### config.mk
export PLATFORM = asap7
export DESIGN_NAME = multiword_add_sequencer_flat
export DESIGN_NICKNAME = d
export VERILOG_FILES = /design/src/rtl/multiword_add_sequencer_if.sv /design/src/rtl/multiword_add_sequencer.sv /design/src/flat_wrapper.sv
export SDC_FILE = /design/constraint.sdc
export NUM_CORES = 1
export LEC_CHECK = 0
export ABC_AREA = 1
export BUFFER_PORTS_ARGS = -buffer_cell BUFx2_ASAP7_75t_R
export CORE_MARGIN = 0.5
export CORE_UTILIZATION = 30
export CORNER = BC
export DETAILED_ROUTE_END_ITERATION = 16
export PLACE_DENSITY = 0.59
export SETUP_SLACK_MARGIN = 50.0
export SLEW_MARGIN = 20
export SYNTH_ARGS = -nofsm -noshare
export SYNTH_HDL_FRONTEND = slang
export SYNTH_SLANG_ARGS = --single-unit
export TNS_END_PERCENT = 10
### constraint.sdc
# times in ps, capacitances in fF
create_clock -name clk -period 350 [get_ports clk]
set_input_delay 35 -clock clk [delete_from_list [all_inputs] [get_ports clk]]
set_output_delay 35 -clock clk [all_outputs]
set_load 2 [all_outputs]
### src/rtl/multiword_add_sequencer_if.sv
// Operand/result handshake plus external adder-slice hookup for multiword_add_sequencer.
// slave = the sequencer side, master = the environment (source, sink and adder slice).
interface multiword_add_sequencer_if #(
    parameter int DATA_WIDTH = 8,
    parameter int WORDS      = 4
);
    logic                        in_valid;
    logic                        in_ready;
    logic [DATA_WIDTH*WORDS-1:0] in_a;
    logic [DATA_WIDTH*WORDS-1:0] in_b;
    logic                        in_sub;
    logic                        out_valid;
    logic                        out_ready;
    logic [DATA_WIDTH*WORDS-1:0] out_sum;
    logic                        out_cout;
    logic                        out_ovf;
    logic                        busy;
    logic [DATA_WIDTH-1:0]       add_a;
    logic [DATA_WIDTH-1:0]       add_b;
    logic                        add_cin;
    logic [DATA_WIDTH-1:0]       add_sum;
    logic                        add_cout;

    modport slave (
        input  in_valid, in_a, in_b, in_sub, out_ready, add_sum, add_cout,
        output in_ready, out_valid, out_sum, out_cout, out_ovf, busy, add_a, add_b, add_cin
    );

    modport master (
        output in_valid, in_a, in_b, in_sub, out_ready, add_sum, add_cout,
        input  in_ready, out_valid, out_sum, out_cout, out_ovf, busy, add_a, add_b, add_cin
    );
endinterface

### src/rtl/multiword_add_sequencer.sv
// Multi-word add/subtract controller: drives one external DATA_WIDTH-bit adder slice,
// one word per cycle LSW first, and assembles the wide result with carry and overflow.
module multiword_add_sequencer #(
    parameter int DATA_WIDTH = 8,
    parameter int WORDS      = 4
) (
    input logic                        clk,
    input logic                        rst,
    multiword_add_sequencer_if.slave   bus
);
    localparam int IDX_W = (WORDS > 1) ? $clog2(WORDS) : 1;
    localparam logic [IDX_W-1:0] LAST_IDX = IDX_W'(WORDS - 1);

    typedef enum logic [1:0] {
        IDLE = 2'd0,
        RUN  = 2'd1,
        DONE = 2'd2
    } state_t;

    state_t                      state_q;
    logic [IDX_W-1:0]            idx_q;
    logic                        carry_q;
    logic [DATA_WIDTH*WORDS-1:0] a_q;
    logic [DATA_WIDTH*WORDS-1:0] b_q;
    logic                        sub_q;
    logic [DATA_WIDTH*WORDS-1:0] sum_q;
    logic [DATA_WIDTH*WORDS-1:0] sum_d;
    logic                        cout_q;
    logic                        ovf_q;
    logic [DATA_WIDTH-1:0]       word_a;
    logic [DATA_WIDTH-1:0]       word_b;
    logic                        run;
    logic                        cmsb;

    assign run = (state_q == RUN);

    // Word select and result-word insertion share one decode of idx_q.
    always_comb begin
        sum_d  = sum_q;
        word_a = '0;
        word_b = '0;
        for (int unsigned w = 0; w < WORDS; w++) begin
            if (IDX_W'(w) == idx_q) begin
                word_a = a_q[w*DATA_WIDTH +: DATA_WIDTH];
                word_b = b_q[w*DATA_WIDTH +: DATA_WIDTH];
                sum_d[w*DATA_WIDTH +: DATA_WIDTH] = bus.add_sum;
            end
        end
    end

    assign bus.add_a   = run ? word_a : '0;
    assign bus.add_b   = run ? (word_b ^ {DATA_WIDTH{sub_q}}) : '0;
    assign bus.add_cin = run ? ((idx_q == '0) ? sub_q : carry_q) : 1'b0;

    // Carry into the sign bit, recovered from the slice's MSB inputs and sum.
    assign cmsb = bus.add_a[DATA_WIDTH-1] ^ bus.add_b[DATA_WIDTH-1] ^ bus.add_sum[DATA_WIDTH-1];

    always_ff @(posedge clk) begin
        if (rst) begin
            state_q <= IDLE;
            idx_q   <= '0;
            carry_q <= 1'b0;
            a_q     <= '0;
            b_q     <= '0;
            sub_q   <= 1'b0;
            sum_q   <= '0;
            cout_q  <= 1'b0;
            ovf_q   <= 1'b0;
        end else begin
            case (state_q)
                IDLE: begin
                    if (bus.in_valid) begin
                        a_q     <= bus.in_a;
                        b_q     <= bus.in_b;
                        sub_q   <= bus.in_sub;
                        sum_q   <= '0;
                        idx_q   <= '0;
                        state_q <= RUN;
                    end
                end
                RUN: begin
                    sum_q   <= sum_d;
                    carry_q <= bus.add_cout;
                    idx_q   <= idx_q + 1'b1;
                    if (idx_q == LAST_IDX) begin
                        cout_q  <= bus.add_cout;
                        ovf_q   <= cmsb ^ bus.add_cout;
                        idx_q   <= '0;
                        state_q <= DONE;
                    end
                end
                DONE: begin
                    if (bus.out_ready) begin
                        state_q <= IDLE;
                    end
                end
                default: state_q <= IDLE;
            endcase
        end
    end

    assign bus.in_ready  = (state_q == IDLE);
    assign bus.out_valid = (state_q == DONE);
    assign bus.busy      = (state_q != IDLE);
    assign bus.out_sum   = sum_q;
    assign bus.out_cout  = cout_q;
    assign bus.out_ovf   = ovf_q;
endmodule
### src/flat_wrapper.sv
// flat-port wrapper written by rule: the top's interface ports become plain ports
module multiword_add_sequencer_flat 
#(
    parameter int DATA_WIDTH = 8,
    parameter int WORDS      = 4
)
  (clk, rst, bus_in_valid, bus_in_a, bus_in_b, bus_in_sub, bus_out_ready, bus_add_sum, bus_add_cout, bus_in_ready, bus_out_valid, bus_out_sum, bus_out_cout, bus_out_ovf, bus_busy, bus_add_a, bus_add_b, bus_add_cin);
  multiword_add_sequencer_if #(.DATA_WIDTH(DATA_WIDTH), .WORDS(WORDS)) bus_i ();
  input logic clk;
  input logic rst;
  input wire logic [$bits(bus_i.in_valid)-1:0] bus_in_valid;
  input wire logic [$bits(bus_i.in_a)-1:0] bus_in_a;
  input wire logic [$bits(bus_i.in_b)-1:0] bus_in_b;
  input wire logic [$bits(bus_i.in_sub)-1:0] bus_in_sub;
  input wire logic [$bits(bus_i.out_ready)-1:0] bus_out_ready;
  input wire logic [$bits(bus_i.add_sum)-1:0] bus_add_sum;
  input wire logic [$bits(bus_i.add_cout)-1:0] bus_add_cout;
  output wire logic [$bits(bus_i.in_ready)-1:0] bus_in_ready;
  output wire logic [$bits(bus_i.out_valid)-1:0] bus_out_valid;
  output wire logic [$bits(bus_i.out_sum)-1:0] bus_out_sum;
  output wire logic [$bits(bus_i.out_cout)-1:0] bus_out_cout;
  output wire logic [$bits(bus_i.out_ovf)-1:0] bus_out_ovf;
  output wire logic [$bits(bus_i.busy)-1:0] bus_busy;
  output wire logic [$bits(bus_i.add_a)-1:0] bus_add_a;
  output wire logic [$bits(bus_i.add_b)-1:0] bus_add_b;
  output wire logic [$bits(bus_i.add_cin)-1:0] bus_add_cin;
  assign bus_i.in_valid = bus_in_valid;
  assign bus_i.in_a = bus_in_a;
  assign bus_i.in_b = bus_in_b;
  assign bus_i.in_sub = bus_in_sub;
  assign bus_i.out_ready = bus_out_ready;
  assign bus_i.add_sum = bus_add_sum;
  assign bus_i.add_cout = bus_add_cout;
  assign bus_in_ready = bus_i.in_ready;
  assign bus_out_valid = bus_i.out_valid;
  assign bus_out_sum = bus_i.out_sum;
  assign bus_out_cout = bus_i.out_cout;
  assign bus_out_ovf = bus_i.out_ovf;
  assign bus_busy = bus_i.busy;
  assign bus_add_a = bus_i.add_a;
  assign bus_add_b = bus_i.add_b;
  assign bus_add_cin = bus_i.add_cin;
  multiword_add_sequencer #(.DATA_WIDTH(DATA_WIDTH), .WORDS(WORDS)) u_core (.clk(clk), .rst(rst), .bus(bus_i));
endmodule
== Yosys cells after proc, flatten, opt, wreduce, memory -nomap -nowiden ==
Cells that the tools add are included.

* Multiplexer cells: 25
* $add $sub $neg: 1
* Equality and inequality tests: 13
* Bitwise gates (word level): 4
* Reductions and logical operators: 12

{| class="wikitable"
|+ Operators with widths
! cell !! count
|-
| 2-to-1 mux 8 bit || 14
|-
| one-hot mux 32 bit (2 select lines) || 1
|-
| 2-to-1 mux 32 bit || 1
|-
| AND reduction 3 bit || 5
|-
| inequality test 2 bit, second input constant || 7
|-
| 2-to-1 mux 2 bit || 5
|-
| XOR 8 bit || 1
|-
| one-hot mux 2 bit (3 select lines) || 1
|-
| AND reduction 2 bit || 3
|-
| == test 2 bit, first input constant || 2
|-
| == test 2 bit, second input constant || 2
|-
| zero test 2 bit || 2
|-
| one-hot mux 2 bit (2 select lines) || 1
|-
| nonzero test 2 bit || 2
|-
| XOR 1 bit || 3
|-
| adder 2 x 1 -> 2 bit, second input constant || 1
|-
| == test 1 x 2 -> 1 bit, first input constant || 1
|-
| == test 2 x 1 -> 1 bit, second input constant || 1
|-
| 2-to-1 mux 1 bit || 2
|}

* Flip-flop bits (word level): 104
* Bits of input ports: 78
* Word-level logic and storage cells: 67
* Output and inout port bits: 54

== Depth between registers and ports, before layout ==
Gate-level depths: netlist of run 1.

* Depth in word-level cells: 10
* Gate-level depth with buffers: 9
* Gate-level depth less buffers: 8

== Least setup slack after synthesis of run 1 ==
OpenSTA, ideal clock, no wires.

* Path kind: reg-to-output
* Start: register u_core.idx_q[1]
* End: output port bus_add_b[1]
* Cell stages (with the launch flop): 9
* Data required time: 315.0 ps
* Arrival: 163.6 ps
* Path buffers: 2
* Slack: 151.4 ps
* Path through: DFFHQNx1 > BUFx12f > INVx2 > NOR2x1 > BUFx2 > AO22x1 > OAI22x1 > OAI21x1 > AOI21x1

* Longest elaborated chain between the ends: 7
* Elaborated cells between the ends (all ways): 10
* Classes of those cells: 3 x eq/ne; 5 x mux; 1 x bitwise; 1 x reduce/logical

{| class="wikitable"
|+ Ends and longest elaborated chain
! item !! RTL line !! RTL
|-
| start, declared || multiword_add_sequencer.sv:21 || <nowiki>logic [IDX_W-1:0] idx_q;</nowiki>
|-
| start signal, assigned || multiword_add_sequencer.sv:84 || <nowiki>idx_q <= idx_q + 1'b1;</nowiki>
|-
| zero test 2 bit || multiword_add_sequencer.sv:43 || <nowiki>if (IDX_W'(w) == idx_q) begin</nowiki>
|-
| 2-to-1 mux 8 bit (3 in series) || multiword_add_sequencer.sv:43 ||
|-
| 2-to-1 mux 8 bit (*) || multiword_add_sequencer.sv:43 ||
|-
| XOR 8 bit (*) || multiword_add_sequencer.sv:52 || <nowiki>assign bus.add_b = run ? (word_b ^ {DATA_WIDTH{sub_q}}) : '0;</nowiki>
|-
| 2-to-1 mux 8 bit (*) || multiword_add_sequencer.sv:52 ||
|-
| end, declared || flat_wrapper.sv:25 || <nowiki>output wire logic [$bits(bus_i.add_b)-1:0] bus_add_b;</nowiki>
|}

Every way passes the cells marked *; elsewhere a longest branch is shown, timed or not.

== Worst setup path in the final report of run 1 ==
* Start: register u_core.state_q[1]
* End: output port bus_add_b[1]

* Longest elaborated chain between the ends: 2

{| class="wikitable"
|+ Ends and longest elaborated chain
! item !! RTL line !! RTL
|-
| start, declared || multiword_add_sequencer.sv:20 || <nowiki>state_t state_q;</nowiki>
|-
| start signal, assigned || multiword_add_sequencer.sv:60 || <nowiki>state_q <= IDLE;</nowiki>
|-
| start signal, assigned || multiword_add_sequencer.sv:78 || <nowiki>state_q <= RUN;</nowiki>
|-
| start signal, assigned || multiword_add_sequencer.sv:89 || <nowiki>state_q <= DONE;</nowiki>
|-
| == test 2 x 1 -> 1 bit || multiword_add_sequencer.sv:35 || <nowiki>assign run = (state_q == RUN);</nowiki>
|-
| 2-to-1 mux 8 bit || multiword_add_sequencer.sv:52 ||
|}

No other way between the ends.

==> results of run 1 <==
[power by group]
group	internal (mW)	switching (mW)
Sequential	0.494	0.0241
Combinational	0.126	0.124
Clock	0.182	0.162
Total	0.803	0.311
[worst reg2reg max path, stage by stage, from the launching register on]
cell,delay (ps)
DFFHQNx1,67
AND2x4,31
NAND2x2,20
INVx1,20
BUFx3,44
OA21x2,51
[layout by cell type (no fill, tap or decap), drive strengths merged, types with 2 or more instances in the layout]
cell type  synthesis  final
INV              107    110
NAND2             58     58
OAI21              9      9
NOR3               5      5
OA211             44     44
AOI21              8      8
XOR2               3      3
AND3               8      8
BUF               44    157
AND2               9      9
OAI22              2      2
AO22              18     18
DFFHQN           104    104
AO21               5      5
OA21             131    131
AO32               4      4
NOR2              19     19
[routing by layer]
metal | vias to the layer above | share of wire (%)
M3 | 228 | 43
M6 | 0 | 0
M7 | - | 0
M5 | 2 | 5.5
M2 | 2751 | 47
M4 | 102 | 4.1
M1 | 2118 | -
[registers in the layout, indices dropped and copies added, names as in the netlist]
| name | cells |
|---|---|
| u_core.a_q | 32 |
| u_core.b_q | 32 |
| u_core.bus.out_sum | 32 |
| u_core.idx_q | 2 |
| u_core.state_q | 2 |
| u_core.bus.out_cout | 1 |
| u_core.bus.out_ovf | 1 |
| u_core.carry_q | 1 |
| u_core.sub_q | 1 |
[kinds of logic (layout without fill, tap and decap cells)]
kind of cell,after synthesis,count (layout),share of synthesized area [%]
compound gates,221,221,32.9
buf+inv,151,267,11.9
flops,104,104,41.5
simple gates,100,100,13.1
xor+xnor,3,3,0.658
[path summary, 6_finish.rpt]
kind	from	endpoint	slack (ps)	cells after the start
max	u_core.state_q[1]	bus_add_b[1]	65	5
min	bus_in_b[23]	u_core.b_q[23]	4	2
max reg2reg	u_core.state_q[1]	u_core.a_q[29]	117	5
min reg2reg	u_core.a_q[5]	u_core.a_q[5]	46	2
[repair_timing]
action	CTS	global route
hold buffers	2	5
gates resized for setup	2	0
endpoints found under the hold margin	2	5
endpoints found under the setup margin	14	0
[metrics by stage]
stage	worst slack [ps]	power, mW	hold slack, ps	util, %
5_1_grt	50.3	1.15	0.258	35.8
6_report	64.6	1.11	3.61	35.8
3_3_place_gp	96.7	0.786	45.3	34.6
4_1_cts	60.2	1.12	0.137	35.7
3_5_place_dp	94.1	0.786	45.6	34.6
2_1_floorplan	151	0.737	39.8	-
[layout make-up]
cell class	count	area (sq um)
clock buffers	13	2.26
clock inverters	3	0.277
fillers	1195	154
inverters	107	4.87
multi-input cells	324	34.1
flip-flops and latches	104	30.3
well taps	114	3.32
repair buffers	144	10.6
==> reports/metrics.csv, run 1 <==
metric,value,unit
I/O pin total,132,
Post-CTS Setup Inserts,0,
number of global-route vias before repair,4883,
gr usage total,7.06,%
Sink Count,104,
Slew HR,58.2,%
Fin. Hold Viols,0,
M4 usage,1.37,%
post-synth cell types,28,
CTS tree,built,
period utilization,81.5,%
Fmax,3.50,GHz
WL/cell,1.98,um
min-delay worst type,primary input to flip-flop,
actual slew at the worst max-slew pin,134,ps
"FFs w/ async S/R, synth",0,%
Yosys top cell area share,41.5,%
Die Y,16.6,um
Setup crit end kind,output pin,
Synth Register Bits,104,
GP Congestion,0.523,
"count leader, synth",OA21x2,
routed vias/inst,6.43,
prevailing post-synth register cell,DFFHQNx1,
outcome,"finished, final reports clean",
mapped cell area,73.1,sq um
TritonCTS Buffers,9,
"CP delay by family, top",flip-flops,
minimum clock period,285,ps
H-tree depth,3,
grt M3 use,12.1,%
PortBufs,131,
cell area after placement,82.7,sq um
Crit Path Max Fanout,14,
HPWL after DPL,1170,um
first-pass GRT wire length,2460,um
synthesized net count,657,
pin count of the biggest net entering global routing,58,
Final Max Slew Viols,0,
cell row count,57,
Synth top cells by count,"131 x OA21x2, 104 x DFFHQNx1, 103 x INVx1",
Mapped Cells,579,
CP peak stage delay,67,ps
detailed-route DRC error count,0,
critical path type,flip-flop to output pin,
area grow syn2layout,17.3,%
crit path DAT,250,ps
DRT antenna net count,0,
Required @ worst endpoint,315,ps
Nets,768,
antenna cells,0,
crit start category,flip-flop,
post-synth top area cell,DFFHQNx1,
final instance area,85.8,sq um
number of warnings issued by yosys,1,
TNS Setup,0,ps
CTS Root Cell,BUFx4,
"top cells by area, synth","DFFHQNx1 41%, OA21x2 18%, OA211x2 7.0%",
Die Area,276,sq um
DRT iter0 DRCs,113,
M2 usage,18.1,%
CP bufs+invs,2,
Final Setup Violations,0,
RSZ-0062 raised after global routing,false,
"CTS clk-pin slew, worst paths",23,ps
share of cells above drive strength 1,51.8,%
crit-path cells,NAND2x2 -> INVx2 -> OAI21x1 -> AOI21x1 -> BUFx2,
slowest CP cell,DFFHQNx1,
WL M2,753,um
"Clk Latency, worst-skew pair",50,ps
Syn Area/Cell,0.126,sq um
Peak VDD IR,0.00262,V
leakage power,51.6,nW
first-pass detailed-route iteration total,4,
GR peak layer,M2,
Longest Clk Path Bufs,2,
Cells after DPL,786,
max cap viols,0,
Routed WL,1600,um
GRT Residual Overflow,0,
clk_skew,3.38,ps
sequential fraction of the synthesis area,41.5,%
Die Wd,16.6,um
core area,239,sq um
"non-filler cells, final",809,
initial core utilization,30.6,%
via count,5201,
Cell Pwr Density,13000,nW/um^2
DR WL M3,693,um
routed wl M4,66,um
Power figures use the tool's default switching activity.
==> run 2: changes to the inputs <==
--- a/config.mk
+++ b/config.mk
@@ -5,13 +5,13 @@
 export SDC_FILE = /design/constraint.sdc
 export NUM_CORES = 1
 export LEC_CHECK = 0
-export ABC_AREA = 1
+export ABC_AREA = 0
 export BUFFER_PORTS_ARGS = -buffer_cell BUFx2_ASAP7_75t_R
 export CORE_MARGIN = 0.5
 export CORE_UTILIZATION = 30
 export CORNER = BC
 export DETAILED_ROUTE_END_ITERATION = 16
-export PLACE_DENSITY = 0.59
+export PLACE_DENSITY = 0.61
 export SETUP_SLACK_MARGIN = 50.0
 export SLEW_MARGIN = 20
 export SYNTH_ARGS = -nofsm -noshare
==> constraint.sdc (replaced) <==
# times in ps, capacitances in fF
create_clock -name clk -period 230 [get_ports clk]
set_input_delay 23 -clock clk [delete_from_list [all_inputs] [get_ports clk]]
set_output_delay 23 -clock clk [all_outputs]
set_load 2 [all_outputs]
==> run 2 against run 1 <==
  * The flow now finishes with violations (negative setup slack)
  * Die area up 2.3%
  * Largest power group unchanged
  * Sequential power grew 48%
  * First-iteration DRC count is 40% lower
  * Setup slack lost 83 ps
  * Flip-flop and latch count unchanged
  * Critical path depth increased by 2
  * Worst hold slack lost 1.7 ps
  * Sequential share of layout area fell by 3.9 points
  * Clock skew fell by 0.11 ps
==> reports/metrics.csv, run 2 <==
metric,value,unit
outcome,finished with violations,
failing checks,negative setup slack,
post-synth cell types,25,
CTS tree,built,
mapped cell area,74.9,sq um
Peak VDD IR,0.00643,V
Die Y,16.8,um
actual slew at the worst max-slew pin,105,ps
CTS Root Cell,BUFx4,
PortBufs,131,
Min-Delay Path Depth,3,
routed vias/inst,6.10,
"Clk Latency, worst-skew pair",50,ps
routed wl M4,144,um
Setup crit end kind,output pin,
Synth top cells by count,"104 x DFFHQNx1, 92 x OA211x2, 72 x INVx1",
max cap viols,0,
"FFs w/ async S/R, synth",0,%
sequential fraction of the synthesis area,40.5,%
Longest Clk Path Bufs,2,
FF-to-FF path depth,6,
area grow syn2layout,28.9,%
R2R Setup Slk,26,ps
Syn Area/Cell,0.127,sq um
post-route setup slack,-18.9,ps
DR WL M3,849,um
prevailing post-synth register cell,DFFHQNx1,
"CTS clk-pin slew, worst paths",22,ps
Cells after DPL,807,
"non-filler cells, final",913,
Crit Path Max Fanout,10,
Synth Register Bits,104,
Final Max Slew Viols,0,
leakage power,66.2,nW
via count,5571,
Internal Power,1.28,mW
Cell Pwr Density,17900,nW/um^2
TritonCTS Buffers,9,
Clk network pwr share,31.5,%
period utilization,108,%
Yosys top cell area share,40.5,%
Hold EP,u_core.a_q[10],
HPWL after DPL,1170,um
DRT iter0 DRCs,68,
initial core utilization,30.5,%
Required @ worst endpoint,207,ps
post-synth top area cell,DFFHQNx1,
DRT antenna net count,0,
most frequent cells in the layout,"206 x BUFx2, 100 x DFFHQNx1, 92 x OA211x2, 69 x INVx1, 54 x NAND2x1",
share of cells above drive strength 1,59.8,%
detailed-route DRC error count,0,
"count leader, synth",DFFHQNx1,
Reg power frac,44.6,%
number of global-route vias before repair,5187,
Sink Count,104,
reg2reg end,u_core.a_q[1],
first-pass detailed-route iteration total,4,
WL/cell,1.86,um
number of warnings issued by yosys,1,
Sw Pwr,0.443,mW
Fin. Hold Viols,0,
GP Congestion,0.529,
Gate power share,23.9,%
minimum clock period,249,ps
Nets,871,
min-delay worst type,primary input to flip-flop,
WL M2,662,um
Mapped Cells,592,
Die Wd,16.8,um
Final Setup Violations,16,
dpl ws,26.6,ps
core area,246,sq um
"top cells by area, synth","DFFHQNx1 40%, OA211x2 14%, NAND2x1 7.7%",
critical path type,flip-flop to output pin,
I/O pin total,132,
crit path DAT,226,ps
worst min-delay path startpoint,bus_in_a[10],
reg2reg start,u_core.state_q[0],
clk_skew,3.27,ps
crit start category,flip-flop,
Fmax,4.02,GHz
"leading cell type in the layout, fill and taps excluded",BUFx2,
RSZ-0062 raised after global routing,true,
gr usage total,7.26,%
cell row count,58,
antenna cells,0,
GRT Residual Overflow,0,
Die Area,282,sq um
Slew HR,67.1,%
pin count of the biggest net entering global routing,53,
H-tree depth,3,
TNS Setup,-257,ps
Routed WL,1690,um
synthesized net count,670,
sw frac,25.7,%
first-pass GRT wire length,2580,um
Tot Pwr,1.72,mW
hold slack final,1.90,ps
[run 2: worst max path at each step]
stage / start / cells past startpoint / to / slack (ps)
final: u_core.idx_q[0] / 7 / bus_add_b[0] / -19
after global routing: u_core.idx_q[0] / 7 / bus_add_b[2] / -28
after global placement: u_core.idx_q[0] / 6 / u_core.bus.out_sum[27] / 30
after CTS: u_core.idx_q[0] / 7 / bus_add_b[3] / -21
after floorplan: u_core.idx_q[0] / 8 / bus_add_b[4] / 44
after detailed placement: u_core.idx_q[0] / 6 / u_core.bus.out_sum[24] / 27
[run 2: per-layer routing]
| layer | GRT usage, % | vias up | part of all wire, % |
|---|---|---|---|
| M1 | - | 2333 | - |
| M7 | 0 | - | 0 |
| M6 | 0 | 0 | 0 |
| M4 | 2.77 | 52 | 8.5 |
| M3 | 15.0 | 254 | 50 |
| M2 | 16.0 | 2932 | 39 |
| M5 | 1.51 | 0 | 2.2 |
[run 2: critical path, cell delays in order (launching register included)]
cell      delay, ps
DFFHQNx2         54
BUFx6f           20
NAND2x1           6
OA211x2          27
AO21x1           17
XNOR2x2          20
AND2x2           14
BUFx3            13
[run 2: final cells by class]
| type | instances | area, sq um |
|---|---|---|
| clock buffers | 14 | 2.58 |
| inverters | 74 | 3.34 |
| well taps | 116 | 3.38 |
| repair buffers | 239 | 19.2 |
| clock inverters | 1 | 0.0729 |
| multi-input cells | 365 | 37.6 |
| fillers | 1254 | 149 |
| flip-flops and latches | 104 | 30.4 |
[run 2: power by group through the flow]
stage / Clock (mW) / Sequential [mW] / Combinational [mW]
3_3_place_gp: 0 / 0.793 / 0.356
3_5_place_dp: 0 / 0.793 / 0.356
2_1_floorplan: 0 / 0.786 / 0.305
6_report: 0.543 / 0.769 / 0.413
5_1_grt: 0.567 / 0.772 / 0.432
4_1_cts: 0.550 / 0.767 / 0.393
[run 2: what timing repair did]
item / 4_1_cts / 5_1_grt
setup endpoints to repair: 78 / 98
endpoints found under the hold margin: 74 / 18
setup buffers: 1 / 1
cloned: 1 / 2
pin swaps: 0 / 32
gates resized for setup: 36 / 21
hold buffers: 68 / 18
[run 2: logic make-up (layout without fill, tap and decap cells)]
group                     Yosys count  after routing  synth area share [%]
AOI/OAI and AO/OA                 169            169                  24.1
and+or+nand+nor                   186            186                  22.7
xor gates and xnor gates           10             10                  2.22
buffers and inverters             123            328                  10.5
DFF                               104            104                  40.5
[run 2: metrics by stage]
stage	instance area (sq um)	utilization, %
6_report	96.6	39.3
5_1_grt	96.6	39.3
4_1_cts	93.9	38.2
3_5_place_dp	85.0	34.6
3_3_place_gp	85.0	34.6
2_1_floorplan	75.0	-
==> run 3: changes to the inputs <==
--- a/config.mk
+++ b/config.mk
@@ -11,7 +11,7 @@
 export CORE_UTILIZATION = 30
 export CORNER = BC
 export DETAILED_ROUTE_END_ITERATION = 16
-export PLACE_DENSITY = 0.61
+export PLACE_DENSITY = 0.59
 export SETUP_SLACK_MARGIN = 50.0
 export SLEW_MARGIN = 20
 export SYNTH_ARGS = -nofsm -noshare
==> constraint.sdc (replaced) <==
# times in ps, capacitances in fF
create_clock -name clk -period 320 [get_ports clk]
set_input_delay 32 -clock clk [delete_from_list [all_inputs] [get_ports clk]]
set_output_delay 32 -clock clk [all_outputs]
set_load 2 [all_outputs]
==> run 3 against run 2 <==
  * Sequential share of layout area rose by 2.0 points
  * Flip-flop and latch count did not move
  * Sequential power fell by 28%
  * The flow now finishes without violations
  * Critical path type unchanged
  * Die area did not move
  * Via count fell by 2.4%
  * Global-route usage fell by 0.12 points
  * Total power fell by 38%
  * Final area fell by 6.2%
  * Routed wire length fell by 2.5%
  * Clock skew fell by 0.68 ps
  * Worst hold slack improved by 1.2 ps
  * Clock-buffer cell count fell by 3
==> reports/metrics.csv, run 3 (synthesis gave the netlist of run 2 again) <==
metric,value,unit
"non-filler cells, final",880,
critical path type,flip-flop to output pin,
"most used cell, CP",AO21x1,
CP peak stage delay,50,ps
H-tree depth,3,
GRT Residual Overflow,0,
Min-Delay Path Depth,2,
pin count of the biggest net entering global routing,70,
"CP delay by family, top",flip-flops,
R2R Setup Slk,81,ps
I/O pin total,132,
DRT iter0 DRCs,123,
Die Area,282,sq um
FF-to-FF path depth,6,
RSZ-0062 raised after global routing,true,
Cell Pwr Density,11800,nW/um^2
CTS tree,built,
first-pass GRT wire length,2540,um
initial core utilization,30.5,%
"CTS clk-pin slew, worst paths",21,ps
Hold EP,u_core.state_q[1],
min-delay worst type,primary input to flip-flop,
core area,246,sq um
TNS Setup,0,ps
PortBufs,131,
Setup crit end kind,output pin,
detailed-route DRC error count,0,
crit-path cells,BUFx10 -> NOR2x1 -> AO21x1 -> AO21x1 -> XNOR2x1 -> AND2x2 -> BUFx2,
Sink Count,104,
slowest CP cell,DFFHQNx2,
Peak VDD IR,0.00298,V
crit start category,flip-flop,
routed vias/inst,6.18,
via count,5435,
share of cells above drive strength 1,55.6,%
gr usage total,7.14,%
CP bufs+invs,2,
actual slew at the worst max-slew pin,102,ps
period utilization,82.0,%
# fillers,1245,
WL/cell,1.88,um
critical path launch point,u_core.idx_q[0],
routed wl M4,124,um
TritonCTS Buffers,9,
Die Y,16.8,um
number of global-route vias before repair,5042,
Nets,839,
minimum clock period,262,ps
"leading cell type in the layout, fill and taps excluded",BUFx2,
"Clk Latency, worst-skew pair",49,ps
max cap viols,0,
reg2reg start,u_core.state_q[0],
most frequent cells in the layout,"197 x BUFx2, 103 x DFFHQNx1, 92 x OA211x2, 71 x INVx1, 66 x NAND2x1",
worst min-delay path startpoint,rst,
WL M2,674,um
area grow syn2layout,21.0,%
clk_skew,2.59,ps
GP Congestion,0.536,
crit path DAT,230,ps
CTS Root Cell,BUFx4,
antenna cells,0,
leakage power,59.6,nW
outcome,"finished, final reports clean",
reg2reg end,u_core.bus.out_sum[8],
Slew HR,68.1,%
Final Max Slew Viols,0,
HPWL after DPL,1170,um
Routed WL,1650,um
Crit Path Max Fanout,35,
DR WL M3,806,um
first-pass detailed-route iteration total,4,
Fmax,3.81,GHz
Final Setup Violations,0,
Cells after DPL,799,
Required @ worst endpoint,288,ps
Die Wd,16.8,um
cell row count,58,
DRT antenna net count,0,
Longest Clk Path Bufs,2,
Fin. Hold Viols,0,
-- run 3: final cells by class --
| type | count | area, sq um | share of cell area (%) |
|---|---|---|---|
| multi-input combinational | 365 | 36.7 | 40.5 |
| inverter | 74 | 3.28 | 3.62 |
| clock buffer | 11 | 1.15 | 1.27 |
| clock inverter | 3 | 0.219 | 0.241 |
| sequential | 104 | 30.3 | 33.5 |
| timing repair buffer | 207 | 15.5 | 17.1 |
| tap | 116 | 3.38 | 3.73 |
-- run 3: layer usage --
layer / global-route usage [%] / vias up / share of wire (%)
M7: 0 / - / 0
M6: 0 / 0 / 0
M5: 1.83 / 0 / 2.8
M4: 2.44 / 70 / 7.5
M3: 14.1 / 250 / 49
M2: 16.4 / 2847 / 41
M1: - / 2268 / -
-- run 3: per-stage QoR --
step	worst slack (ps)	util (%)	cell area, sq um	hold WS [ps]	total power, mW
CTS	56.5	36.5	89.7	0.0473	1.07
finish	57.7	36.8	90.6	3.10	1.07
detailed placement	76.0	34.3	84.3	45.4	0.821
floorplan	124	-	74.9	39.8	0.784
global route	48.5	36.8	90.6	1.10	1.10
global placement	79.4	34.3	84.3	45.3	0.821
-- run 3: worst max path at each step --
| stage | cells after the start | to | slack (ps) |
|---|---|---|---|
| finish | 7 | bus_add_b[5] | 58 |
| global route | 7 | bus_add_b[1] | 48 |
| CTS | 7 | bus_add_b[6] | 56 |
| detailed placement | 6 | u_core.bus.out_sum[8] | 76 |
| global placement | 6 | u_core.bus.out_sum[8] | 79 |
| floorplan | 6 | bus_add_b[4] | 124 |
-- run 3: where the power goes --
part | total (mW) | internal, mW | switching [mW]
logic | 0.269 | 0.150 | 0.119
clock network | 0.249 | 0.0877 | 0.161
registers | 0.551 | 0.529 | 0.0218
-- run 3: worst register-to-register path, delay by kind of cell (launching register included) --
kind	cells	stage delay, ps
AO/OA/AOI/OAI	2	84
buffers and inverters	1	23
flip-flops	1	58
AND/OR/NAND/NOR	3	72
-- run 3: what timing repair did --
item | in CTS | in global routing
hold buffers | 54 | 12
endpoints found under the hold margin | 54 | 12
setup buffers | 1 | 0
pin swaps | 0 | 0
resized for setup | 0 | 1
endpoints found under the setup margin | 8 | 5
